## src/rtl/park_system_multi.sv

```systemverilog
// Multi-floor parking controller: per-floor occupancy, lowest-free-floor
// assignment, and a grant/open/clear entry gate sequence.
module park_system_multi #(
  parameter int N_FLOORS         = 3,
  parameter int SPOTS_PER_FLOOR  = 4,
  parameter int GATE_OPEN_CYCLES = 4,
  localparam int FW = (N_FLOORS > 1) ? $clog2(N_FLOORS) : 1,
  localparam int SW = $clog2(SPOTS_PER_FLOOR + 1),
  localparam int CW = $clog2(N_FLOORS * SPOTS_PER_FLOOR + 1)
) (
  input  logic                   clk,
  input  logic                   rst,
  input  logic                   car_in,
  input  logic                   car_out,
  input  logic [FW-1:0]          out_floor,
  output logic                   entry_grant,
  output logic [FW-1:0]          entry_floor,
  output logic                   gate_open,
  output logic                   entry_denied,
  output logic [N_FLOORS*SW-1:0] floor_free,
  output logic [CW-1:0]          free_spot,
  output logic                   parking_full,
  output logic                   err_exit
);

  localparam int GCW = $clog2(GATE_OPEN_CYCLES + 1);

  typedef enum logic [1:0] {S_IDLE, S_GRANT, S_OPEN, S_CLEAR} state_t;

  state_t               r_state;
  state_t               w_state_nxt;
  logic [GCW-1:0]       r_gcnt;
  logic [SW-1:0]        r_occ [N_FLOORS];
  logic                 r_err_exit;
  logic [FW-1:0]        r_entry_floor;

  logic [N_FLOORS-1:0]    w_inc;
  logic [N_FLOORS-1:0]    w_dec;
  logic [FW-1:0]          w_sel_floor;
  logic                   w_take;
  logic                   w_exit_bad;
  logic                   w_full;
  logic [CW-1:0]          w_free_total;
  logic [N_FLOORS*SW-1:0] w_floor_free;

  // Free counts and lowest non-full floor, all from registered occupancy
  always_comb begin
    w_floor_free = '0;
    w_free_total = '0;
    w_sel_floor  = '0;
    for (int k = N_FLOORS - 1; k >= 0; k--) begin
      w_floor_free[k*SW +: SW] = SW'(SPOTS_PER_FLOOR) - r_occ[k];
      w_free_total = w_free_total + CW'(w_floor_free[k*SW +: SW]);
      if (r_occ[k] != SW'(SPOTS_PER_FLOOR)) w_sel_floor = FW'(k);
    end
    w_full = (w_free_total == '0);
  end

  always_comb begin
    w_state_nxt = r_state;
    w_take      = 1'b0;
    case (r_state)
      S_IDLE: begin
        if (car_in && !w_full) begin
          w_take      = 1'b1;
          w_state_nxt = S_GRANT;
        end
      end
      S_GRANT: w_state_nxt = (GATE_OPEN_CYCLES > 1) ? S_OPEN : S_CLEAR;
      // The GRANT cycle already counts as one open cycle
      S_OPEN:  if (int'(r_gcnt) + 2 >= GATE_OPEN_CYCLES) w_state_nxt = S_CLEAR;
      S_CLEAR: if (!car_in) w_state_nxt = S_IDLE;
      default: w_state_nxt = S_IDLE;
    endcase
  end

  // Exit matching by comparison avoids indexing occupancy with an out-of-range floor
  always_comb begin
    w_inc = '0;
    w_dec = '0;
    for (int k = 0; k < N_FLOORS; k++) begin
      if (w_take && w_sel_floor == FW'(k)) w_inc[k] = 1'b1;
      if (car_out && out_floor == FW'(k) && r_occ[k] != '0) w_dec[k] = 1'b1;
    end
    w_exit_bad = car_out && (w_dec == '0);
  end

  always_ff @(posedge clk) begin
    if (rst) begin
      r_state       <= S_IDLE;
      r_gcnt        <= '0;
      r_err_exit    <= 1'b0;
      r_entry_floor <= '0;
      for (int k = 0; k < N_FLOORS; k++) r_occ[k] <= '0;
    end else begin
      r_state    <= w_state_nxt;
      r_gcnt     <= (r_state == S_OPEN) ? r_gcnt + 1'b1 : '0;
      r_err_exit <= w_exit_bad;
      if (w_take) r_entry_floor <= w_sel_floor;
      for (int k = 0; k < N_FLOORS; k++) begin
        if (w_inc[k] && !w_dec[k])      r_occ[k] <= r_occ[k] + 1'b1;
        else if (w_dec[k] && !w_inc[k]) r_occ[k] <= r_occ[k] - 1'b1;
      end
    end
  end

  assign entry_grant  = (r_state == S_GRANT);
  assign gate_open    = (r_state == S_GRANT) || (r_state == S_OPEN);
  assign entry_denied = (r_state == S_IDLE) && car_in && w_full;
  assign entry_floor  = r_entry_floor;
  assign floor_free   = w_floor_free;
  assign free_spot    = w_free_total;
  assign parking_full = w_full;
  assign err_exit     = r_err_exit;

endmodule

```

## config.mk

```make
export PLATFORM = asap7
export DESIGN_NAME = park_system_multi
export DESIGN_NICKNAME = d
export VERILOG_FILES = /design/src/rtl/park_system_multi.sv
export SDC_FILE = /design/constraint.sdc
export NUM_CORES = 1
export LEC_CHECK = 0
export ABC_CLOCK_PERIOD_IN_PS = 1120
export BUFFER_PORTS_ARGS = -buffer_cell BUFx4_ASAP7_75t_R
export CAP_MARGIN = 20
export CORE_MARGIN = 3
export CORE_UTILIZATION = 26
export CORNER = TC
export CTS_CLUSTER_DIAMETER = 40
export CTS_CLUSTER_SIZE = 8
export DETAILED_ROUTE_END_ITERATION = 8
export GPL_ROUTABILITY_DRIVEN = 0
export SYNTH_ARGS = -nofsm -noshare
export SYNTH_HDL_FRONTEND = slang
export SYNTH_SLANG_ARGS = --single-unit
export TNS_END_PERCENT = 5
```

## constraint.sdc

```tcl
# times in ps, capacitances in fF
create_clock -name clk -period 1120 [get_ports clk]
set_clock_uncertainty 15 [all_clocks]
set_input_delay 112 -clock clk [delete_from_list [all_inputs] [get_ports clk]]
set_output_delay 112 -clock clk [all_outputs]
set_load 2 [all_outputs]
```

# [Yosys cells after proc, flatten, opt, wreduce, memory -nomap -nowiden]
# Memories as Yosys holds them, arrays and structs flattened.
# Index checks and enable logic that the tools add are counted.
[totals] ff_bits=8 ram_bits=9 output_inout_bits=20 elab_cells=120 n_memories=1
[mem_list] memory="r_occ" words=3 word_bits=3 read_ports=3 rd_clocked_by_memory_dff=0 write_ports=3 line="33" source="logic [SW-1:0] r_occ [N_FLOORS];"
[classes] add_sub_neg=13 magnitude_cmp=1 n_eq_ne=13 n_mux=44 bitwise_logic=7 reduce_logical=37
[ops] op="1-bit 2-to-1 mux" n=31
[ops] op="1-bit logical AND" n=19
[ops] op="3-bit 2-to-1 mux" n=6
[ops] op="3-bit by 1-bit adder with 3-bit output (second input constant)" n=4
[ops] op="2-bit 2-to-1 mux" n=6
[ops] op="3-bit != test (second input constant)" n=3
[ops] op="3-bit nonzero test" n=3
[ops] op="3-bit by 1-bit subtractor with 3-bit output (second input constant)" n=3
[ops] op="3-bit subtractor (first input constant)" n=3
[ops] op="2-bit == test (second input constant)" n=4
[ops] op="2-bit case mux with 4 select lines" n=1
[ops] op="1-bit logical NOT" n=7
[ops] op="2-bit by 1-bit == test with 1-bit output (second input constant)" n=3
[ops] op="2-bit logical NOT" n=3
[ops] op="2-bit != test (second input constant)" n=3
[ops] op="1-bit OR" n=6
[ops] op="3-bit by 2-bit adder with 4-bit output (second input constant)" n=1
[ops] op="3-bit by 3-bit adder with 4-bit output" n=1
[ops] op="4-bit by 3-bit adder with 4-bit output" n=1
[ops] op="4-bit by 3-bit >= comparator with 1-bit output (second input constant)" n=1
[ops] op="4-bit logical NOT" n=1
[ops] op="3-bit logical NOT" n=1
[ops] op="3-bit AND reduction" n=1
[ops] op="2-bit OR reduction" n=1
[ops] op="2 further kinds" n=2

# [Depth between registers and ports, before layout]
# Gate-level depths: netlist of run 1.
[logic_depth] word_depth=17 ltp_mapped=14 mapped_depth_nobuf=13

# [Worst setup path after synthesis of run 1]
# Ideal clock, no wire load.
[synth_timing] path_type="register -> register" startpoint="mem r_occ[2][1] in the netlist's numbering" endpoint="mem r_occ[1][1] in the netlist's numbering" setup_time_ps=6.8 t_arrival_ps=518.1 required_time_ps=1098.2 path_slack_ps=580.1 path_stages_with_launch=11 period_less_slack_ps=539.9 cell_sequence="DFFHQNx1 > XOR2x2 > FAx1 > OR2x2 > FAx1 > OR4x1 > OA211x2 > XOR2x2 > AND3x2 > NOR2x1 > AO33x2"
[synth_rtl] item="from (decl)" line="33"

==> results by group, run 1 <==
CTS
  – CTS Buf Count: 3
  – Cts repair resizes: 0
  – CTS clk-pin slew, worst paths: a little over 30 ps
  – Hold buffer count at cts: 0
  – Post-CTS setup buffer count: 0
  – Sinks on Clock Net: 17
  – CTS max path bufs: 2
  – H-Tree Depth: 1
  – Worst-skew pair later-pin latency: roughly 46 ps
  – CTS tree: built
  – Root buf cell: BUFx2

Power
  – Internal: around 0.035 mW
  – Leakage: between 20 and 25 nW
  – Seq pwr share: between 30 and 40%
  – P per Cell Area: 2320 nW/µm²
  – Max VDD drop: 0.393 mV
  – Total power: 0.0526 mW
  – Psw: ~0.018 mW
  – Combinational power share: 42.9%
  – Part of the power in the clock network: between 10% and 20%
  – Switching Share: about 34%

Routing
  – M3 WL: 185 µm
  – Wl on M2: about 170 µm
  – 1st-pass router iterations: 4
  – Routed Antenna Nets: 0
  – Residual DRC: 0
  – Initial drt markers: 39
  – M4 Wirelength: 41 µm
  – Routed WL per cell: roughly 1.7 µm
  – DRT Wirelength: around 410 µm
  – Routed vias: roughly 1,400
  – Post-DR vias/cell: ~5.7

Floorplanning
  – Die width: around 14 µm
  – Die H: about 14 µm
  – I/O Pins: 26
  – Starting Density: around 27%
  – Core ar.: 68.2 µm²
  – Total Die Area: between 200 and 250 µm²
  – Site Rows: 30

GRT
  – Largest net degree at the start of global routing: 14
  – GR Overflow Total: 0
  – Gr usage total: under 10%
  – First-pass GRT wire length: roughly 650 µm
  – Vias in the first global route: 1,243

Timing
  – Normalized max-slew margin: 70.7%
  – Setup ws final: between 500 and 600 ps
  – Unrepaired setup endpoints after global routing: no
  – Min cycle time layout: 593 ps
  – Endpoints failing hold: 0
  – Worst Tran Pin Value: about 94 ps
  – Total Neg Setup Slack: 0 ps
  – Period utilization: 52.9%
  – Fmax: about 1700 MHz
  – Final setup viols: 0
  – Max Transition Viols Final: 0

Place
  – Pre-CTS WS: about 580 ps
  – Dpl cells: about 230
  – IO buf count: 25
  – DPL Wire Length: around 340 µm

Finish
  – Fillers: roughly 330
  – Layout area overhead: 21.9%
  – Ant. Diodes: 0
  – Layout Cells excl Fill: around 240
  – Final Core Density: about a third
  – Nets: 188
  – Fraction of layout cells with a size suffix above 1: a little over two fifths

Worst setup path
  – CP bufs+invs: 3
  – CP Capture Type: primary output
  – CP max-delay cell: DFFHQNx1
  – WS Path Type: flop to primary output
  – Worst-path cell chain: XOR2x2, FAx1, OR2x2, FAx1, XOR2x1, INVx2, OR4x1, INVx2, AND2x2, BUFx4
  – Critical path startpoint category: flop
  – CP max FO: 8
  – Arr. time, crit path: roughly 470 ps
  – Top Family by Delay on Critical Path: simple AND/OR/NAND/NOR gates
  – CP peak stage delay: between 80 and 90 ps
  – Worst Path Required: between 900 and 1000 ps
  – Reg-to-reg slack, setup: around 570 ps

Flow run
  – Max_cap viols: 0

Synthesis
  – Dominant cells by area after synthesis: DFFHQNx1 (27%), AND2x2 (8.0%), XNOR2x2 (7.8%)
  – Most numerous cell in the Yosys netlist: INVx1
  – Post-synth top cells: INVx1 (22), AND2x2 (17), DFFHQNx1 (17)
  – Net Count, Synth: approximately 170
  – Area leader, netlist: DFFHQNx1
  – Register bit total from synthesis: 17
  – Avg Inst Size Synth: approximately 0.12 µm²
  – Cell variety after synth: 32
  – Synthesis warning total: 1
  – Seq/Total Area, Yosys: about a quarter
  – Post-Synthesis Cells: 155
  – Async SR Flop Fraction: 0%
  – Mapped cell area: 18.6 µm²
  – Yosys top cell area share: about a quarter
  – Post-synth top flop: DFFHQNx1

Run status
  – Status: finished clean

Worst hold path
  – Hold WC Path Type: flop to flop
## through the flow
stage               hold slack [ps]  area [µm²]
global placement               50.8        22.4
floorplan                      46.2        18.6
finish                         49.9        22.7
detailed placement             49.7        22.4
CTS                            48.7        22.7
global route                   51.7        22.7
## worst register-to-register path, stage by stage, from the launching register on
cell      delay [ps]
DFFHQNx1          81
XOR2x2            51
FAx1              68
OR2x2             38
FAx1              29
XOR2x1            31
INVx2             10
OR4x1             49
OA211x2           52
XOR2x2            39
AND3x2            34
NOR2x1            12
AO33x2            39
## worst paths after layout
check | from | to | cells after the start
max reg2reg | r_occ[1][1]$_SDFFCE_PN0P_ | r_occ[1][1]$_SDFFCE_PN0P_ | 12
max | r_occ[1][1]$_SDFFCE_PN0P_ | entry_denied | 10
min | r_occ[2][2]$_DFFE_PP_ | r_occ[2][2]$_DFFE_PP_ | 1
min reg2reg | r_occ[2][2]$_DFFE_PP_ | r_occ[2][2]$_DFFE_PP_ | 1
## layout by cell type (no fill, tap or decap), drive strengths merged
cell type	count
AO32	2
OR3	12
BUF	29
AND3	11
NOR2	7
OA222	1
OAI21	3
XOR2	7
OR5	2
AND2	17
AO21	4
AOI21	2
FA	4
XNOR2	11
DFFHQN	17
OR4	2
AND4	2
AND5	1
OA21	3
NAND2	5
NOR3	1
OR2	3
OA22	2
AO33	1
NAND3	1
OA211	2
INV	25
## layout make-up
class                      instances  area (µm²)  area share, %
inverter                          25        1.14           5.02
sequential                        17        4.96           21.9
clock buffer                       4       0.292           1.29
multi-input combinational        106        12.0           52.8
timing repair buffer              25        2.55           11.3
tap                               60        1.75           7.72
## state kept, by name, indices dropped and copies added (netlist names)
register     flops
err_exit         1
r_state          2
r_gcnt           3
r_occ            9
entry_floor      2
## kinds of logic after synthesis
family,count (synthesis),share of synthesized area [%]
AO/OA/AOI/OAI,20,12.5
flip-flops,17,26.7
adder cells (fa/ha/maj),4,4.39
AND/OR/NAND/NOR,64,31.8
XOR/XNOR,18,15.8
buffers and inverters,32,8.94
## layer usage
metal / global-route usage, % / vias up / share of wire [%]
M7: 0 / - / 0
M6: 0 / 0 / 0
M5: 0.797 / 0 / 3.9
M4: 1.44 / 20 / 10
M3: 4.31 / 86 / 45
M2: 5.29 / 709 / 40
M1: - / 540 / -
## power by group through the flow
| stage | logic, mW | registers [mW] | clock network [mW] |
|---|---|---|---|
| 2_1_floorplan | 0.0160 | 0.0211 | 0 |
| 3_3_place_gp | 0.0230 | 0.0215 | 0 |
| 3_5_place_dp | 0.0230 | 0.0215 | 0 |
| 4_1_cts | 0.0231 | 0.0207 | 0.00972 |
| 5_1_grt | 0.0240 | 0.0208 | 0.0103 |
| 6_report | 0.0225 | 0.0207 | 0.00939 |
No activity file was read; power rests on OpenSTA's default activity.
==> run 2: changes to the inputs <==
ABC_CLOCK_PERIOD_IN_PS = 510   (was 1120)
clock period = 510 ps   (was 1120 ps; I/O delays follow)
==> run 2 against run 1 <==
Compared with the run above:
- non-clock buffer count rose by 16
- die area unchanged
- via count up 1.8%
- worst hold slack worse by 40 ps
- power grew 150%
- design area rose by 7.3%
- first-iteration DRC count shrank 21%
- wire length is 5.6% higher
- register-to-register slack got worse by 560 ps
- global-route usage grew 0.077 points
- sequential share of layout area is 1.5 points lower
==> results by group, run 2 (synthesis gave the netlist of run 1 again) <==
Run status
  – Status: finished clean

Floorplanning
  – Die width: about 14 µm
  – Total Die Area: about 210 µm²
  – I/O Pins: 26
  – Site Rows: 30
  – Core ar.: approximately 68 µm²
  – Die H: around 14 µm
  – Starting Density: between 20% and 30%

Worst setup path
  – CP max FO: 4
  – WS Path Type: flop to primary output
  – Critical path startpoint category: flop
  – Reg-to-reg slack, setup: 11 ps
  – FF-to-FF Start: r_occ[2][0]$_DFFE_PP_
  – CP Capture Type: primary output
  – Critical R2R Capture: r_occ[1][1]$_SDFFCE_PN0P_
  – Arr. time, crit path: 434 ps
  – Worst Path Required: ~440 ps
  – Worst r2r path cells: 13

Routing
  – Routed Antenna Nets: 0
  – Routed WL per cell: about 1.7 µm
  – DRT Wirelength: between 400 and 500 µm
  – 1st-pass router iterations: 3
  – Post-DR vias/cell: 5.45
  – Initial drt markers: 31
  – Routed vias: roughly 1,400
  – Residual DRC: 0

Finish
  – Most frequent cells in the layout: BUFx4 (24), INVx1 (22), DFFHQNx1 (17)
  – Most common cell after layout, fill and taps aside: BUFx4
  – Layout area overhead: 30.7%
  – Layout Cells excl Fill: 253
  – Fillers: roughly 360
  – Fraction of layout cells with a size suffix above 1: slightly below 50%
  – Nets: 204
  – Leading registers by flop count: r_occ x9, r_gcnt x3
  – Max FFs per register: 9
  – Ant. Diodes: 0
  – Biggest register: r_occ

Place
  – Pre-CTS WS: -8.14 ps
  – IO buf count: 25
  – Dpl cells: roughly 240
  – DPL Wire Length: about 360 µm

CTS
  – CTS tree: built
  – CTS Buf Count: 3
  – CTS clk-pin slew, worst paths: 35 ps
  – CTS max path bufs: 2
  – Root buf cell: BUFx2
  – Sinks on Clock Net: 17
  – H-Tree Depth: 1
  – Worst-skew pair later-pin latency: around 47 ps

Timing
  – Fmax: ~2000 MHz
  – Min cycle time layout: about 500 ps
  – Max Transition Viols Final: 0
  – Unrepaired setup endpoints after global routing: yes
  – Endpoints failing hold: 0
  – Setup ws final: 9.65 ps
  – Period utilization: between 90% and 100%
  – Normalized max-slew margin: a little over two thirds
  – Worst Tran Pin Value: 96.1 ps
  – Final setup viols: 0

Flow run
  – Max_cap viols: 0

GRT
  – Vias in the first global route: ~1,300
  – GR Overflow Total: 0
  – Gr usage total: under 10%
  – Largest net degree at the start of global routing: 14
  – First-pass GRT wire length: approximately 670 µm

Power
  – Leakage: ~27 nW
  – P per Cell Area: about 5300 nW/µm²
  – Total power: between 0.1 and 0.15 mW
  – Max VDD drop: ~1.1 mV

Worst hold path
  – Hold Crit Start: rst
  – Min-Delay Path Depth: 2
  – Hold path endpoint: r_occ[2][1]$_DFFE_PP_
  – Hold WC Path Type: primary input to flop
run 2: cell type report:
type	instances	area, µm²	area share (%)
flip-flops and latches	17	4.96	20.4
inverters	25	1.15	4.74
clock buffers	4	0.423	1.74
repair buffers	41	3.99	16.4
multi-input cells	106	12.0	49.5
well taps	60	1.75	7.20
run 2: through the flow:
stage	area, µm²	TNS [ps]	utilization (%)	hold slack, ps
5_1_grt	24.3	-23.7	35.6	7.99
6_report	24.3	0	35.6	9.57
4_1_cts	24.2	0	35.5	7.49
3_5_place_dp	23.2	-13.9	34.1	56.0
3_3_place_gp	23.2	0	34.1	54.1
2_1_floorplan	18.6	-65.3	-	42.8
run 2: worst max-delay path by stage:
stage / start / endpoint / depth (start not counted)
6_report: r_occ[2][0]$_DFFE_PP_ / entry_denied / 12
5_1_grt: r_occ[2][0]$_DFFE_PP_ / entry_denied / 12
4_1_cts: r_occ[1][0]$_SDFFCE_PN0P_ / entry_denied / 11
3_5_place_dp: r_occ[0][0]$_SDFFCE_PN0P_ / r_occ[1][1]$_SDFFCE_PN0P_ / 13
3_3_place_gp: r_occ[0][0]$_SDFFCE_PN0P_ / r_occ[1][1]$_SDFFCE_PN0P_ / 12
2_1_floorplan: r_occ[2][1]$_DFFE_PP_ / r_occ[1][1]$_SDFFCE_PN0P_ / 10
run 2: where the power goes:
part / leakage, nW / internal (mW) / switching [mW] / total (mW)
registers: 3.75 / 0.0426 / 0.00189 / 0.0445
logic: 22.3 / 0.0303 / 0.0257 / 0.0561
clock network: 0.512 / 0.0143 / 0.0141 / 0.0284
total: 26.5 / 0.0872 / 0.0417 / 0.129
run 2: layer usage:
layer	global-route usage, %	routed length, µm	part of all wire (%)	vias up
M7	0	0	0	-
M6	0	0	0	0
M5	0.797	21	4.8	0
M4	1.18	40	9.2	21
M3	4.81	199	46	71
M2	5.34	172	40	716
M1	-	-	-	572
run 2: timing repair:
item / in CTS / in global routing
gates resized for setup: 3 / 3
hold buffers: 0 / 0
endpoints found under the setup margin: 5 / 5
endpoints found under the hold margin: 0 / 0
pin swaps: 9 / 11
setup buffers: 6 / 0
run 2: worst max-delay path: stages (launching register included):
cell	delay, ps
DFFHQNx1	59
BUFx3	24
XOR2x2	37
FAx1	55
OR2x2	33
FAx1	19
XOR2x2	41
INVx2	8
OR4x1	41
BUFx3	24
INVx3	10
AND2x4	19
BUFx6f	16
==> run 3: changes to the inputs <==
==> constraint.sdc (replaced) <==
# times in ps, capacitances in fF
create_clock -name clk -period 510 [get_ports clk]
set_clock_uncertainty 15 [all_clocks]
set_input_delay 76.5 -clock clk [delete_from_list [all_inputs] [get_ports clk]]
set_output_delay 76.5 -clock clk [all_outputs]
set_load 2 [all_outputs]
==> run 3 against run 2 <==
Compared with the run above:
- the run now ends with negative setup slack unresolved
- cell count rose by 1.2%
- sequential share of layout area fell by 0.21 points
- first-iteration DRC count fell by 6.5%
- critical path type unchanged
==> results by group, run 3 (synthesis gave the netlist of run 1 again) <==
Run status
  – Status: complete, but fails checks
  – Failing checks: negative setup slack

Routing
  – Routed Antenna Nets: 0
  – Residual DRC: 0
  – Initial drt markers: 29
  – Routed WL per cell: roughly 1.7 µm
  – DRT Wirelength: around 450 µm
  – Routed vias: between 1,000 and 1,500
  – Post-DR vias/cell: between 5 and 6
  – 1st-pass router iterations: 4

Finish
  – Fraction of layout cells with a size suffix above 1: roughly 49%
  – Layout Cells excl Fill: 256
  – Ant. Diodes: 0
  – Layout area overhead: 32.1%
  – Area occupied by multi-input gates: approximately 12 µm²
  – Biggest register: r_occ
  – Nets: just over 200
  – Final Core Density: a little over a third
  – Most common cell after layout, fill and taps aside: BUFx4
  – Fillers: 340
  – Max FFs per register: 9
  – Leading registers by flop count: r_occ x9, r_gcnt x3
  – Seq. cell area: between 4 and 5 µm²
  – Most frequent cells in the layout: BUFx4 (24), INVx1 (22), BUFx3 (19)

Power
  – Max VDD drop: slightly below 1 mV
  – Leakage: between 20 and 30 nW
  – P per Cell Area: 5330 nW/µm²

Flow run
  – Max_cap viols: 0

Worst setup path
  – WS Path Type: flop to primary output
  – Worst Path Required: between 400 and 500 ps
  – Critical path startpoint category: flop
  – Arr. time, crit path: ~430 ps
  – CP max FO: 3
  – CP Capture Type: primary output
  – Worst r2r path cells: 16

Place
  – Dpl cells: approximately 240
  – IO buf count: 25
  – DPL Wire Length: about 360 µm
  – Pre-CTS WS: -2.07 ps

Timing
  – Fmax: approximately 1900 MHz
  – Normalized max-slew margin: a little under three quarters
  – Final setup viols: 2
  – Min cycle time layout: 521 ps
  – Period utilization: 102%
  – Setup ws final: -11.4 ps
  – Worst Tran Pin Value: approximately 93 ps
  – Unrepaired setup endpoints after global routing: yes
  – Endpoints failing hold: 0
  – Max Transition Viols Final: 0

Floorplanning
  – I/O Pins: 26
  – Die width: 14.5 µm
  – Core ar.: approximately 70 µm²
  – Starting Density: 27.2%
  – Die H: around 14 µm
  – Total Die Area: between 200 and 250 µm²
  – Site Rows: 30

GRT
  – First-pass GRT wire length: approximately 700 µm
  – GR Overflow Total: 0
  – Largest net degree at the start of global routing: 14
  – Vias in the first global route: approximately 1,400
  – Gr usage total: between 2 and 3%

CTS
  – H-Tree Depth: 1
  – CTS tree: built
  – Sinks on Clock Net: 17
  – CTS clk-pin slew, worst paths: approximately 35 ps
  – CTS max path bufs: 2
  – Hold buffer count at cts: 0
  – Root buf cell: BUFx2
  – CTS Buf Count: 3
  – Worst-skew pair later-pin latency: around 47 ps

Worst hold path
  – Min-Delay Path Depth: 2
  – Hold WC Path Type: primary input to flop
## run 3: changes by cell type in the layout (fill, tap and decap cells not counted), sizes merged
cell	before	now
BUF	45	48
## run 3: power by group
group	switching (mW)	internal [mW]	total (mW)
clock	0.0142	0.0143	0.0285
sequential	0.00187	0.0426	0.0444
combinational	0.0262	0.0317	0.0580
## run 3: path summary, 6_finish.rpt
kind | from | end | slack, ps
setup / recovery | r_occ[0][1]$_SDFFCE_PN0P_ | entry_denied | -11
hold / removal | rst | r_occ[2][1]$_DFFE_PP_ | 34
setup reg to reg | r_occ[0][1]$_SDFFCE_PN0P_ | r_occ[2][2]$_DFFE_PP_ | 6
hold reg to reg | r_gcnt[2]$_SDFF_PP0_ | r_gcnt[2]$_SDFF_PP0_ | 55
## run 3: repair_timing
action | in CTS | in global routing
setup buffers | 7 | 2
pin swaps | 9 | 5
resized for setup | 5 | 0
setup endpoints to repair | 3 | 5
## run 3: area by class of cell
| cell class | instances | area share [%] |
|---|---|---|
| Sequential cell | 17 | 20.2 |
| Tap cell | 60 | 7.13 |
| Multi-Input combinational cell | 106 | 48.9 |
| Inverter | 25 | 4.69 |
| Timing Repair Buffer | 44 | 17.3 |
| Clock buffer | 4 | 1.72 |
## run 3: metrics by stage
| step | setup TNS, ps | hold WS [ps] | power, mW | cell area (µm²) |
|---|---|---|---|---|
| final | -13.9 | 33.7 | 0.131 | 24.6 |
| after global routing | -80.2 | 33.5 | 0.136 | 24.6 |
| after CTS | -24.4 | 32.1 | 0.131 | 24.4 |
| after detailed placement | -2.07 | 56.4 | 0.100 | 23.2 |
| after global placement | 0 | 54.4 | 0.100 | 23.2 |
| after floorplan | -65.3 | 46.2 | 0.0815 | 18.6 |
## run 3: layer usage
metal	routed length (µm)	track usage [%]	part of all wire [%]
M4	42	1.21	9.4
M3	216	5.15	48
M7	0	0	0
M5	17	0.911	3.8
M6	0	0	0
M2	169	5.23	38
## run 3: critical path: stages, from the launching register on
cell and delay, ps:
DFFHQNx1 60, BUFx3 24, XOR2x2 37, FAx1 52, OR2x2 33, FAx1 19
XOR2x2 40, INVx2 7, OR4x1 40, BUFx3 24, INVx3 10, AND2x4 19
BUFx6f 15
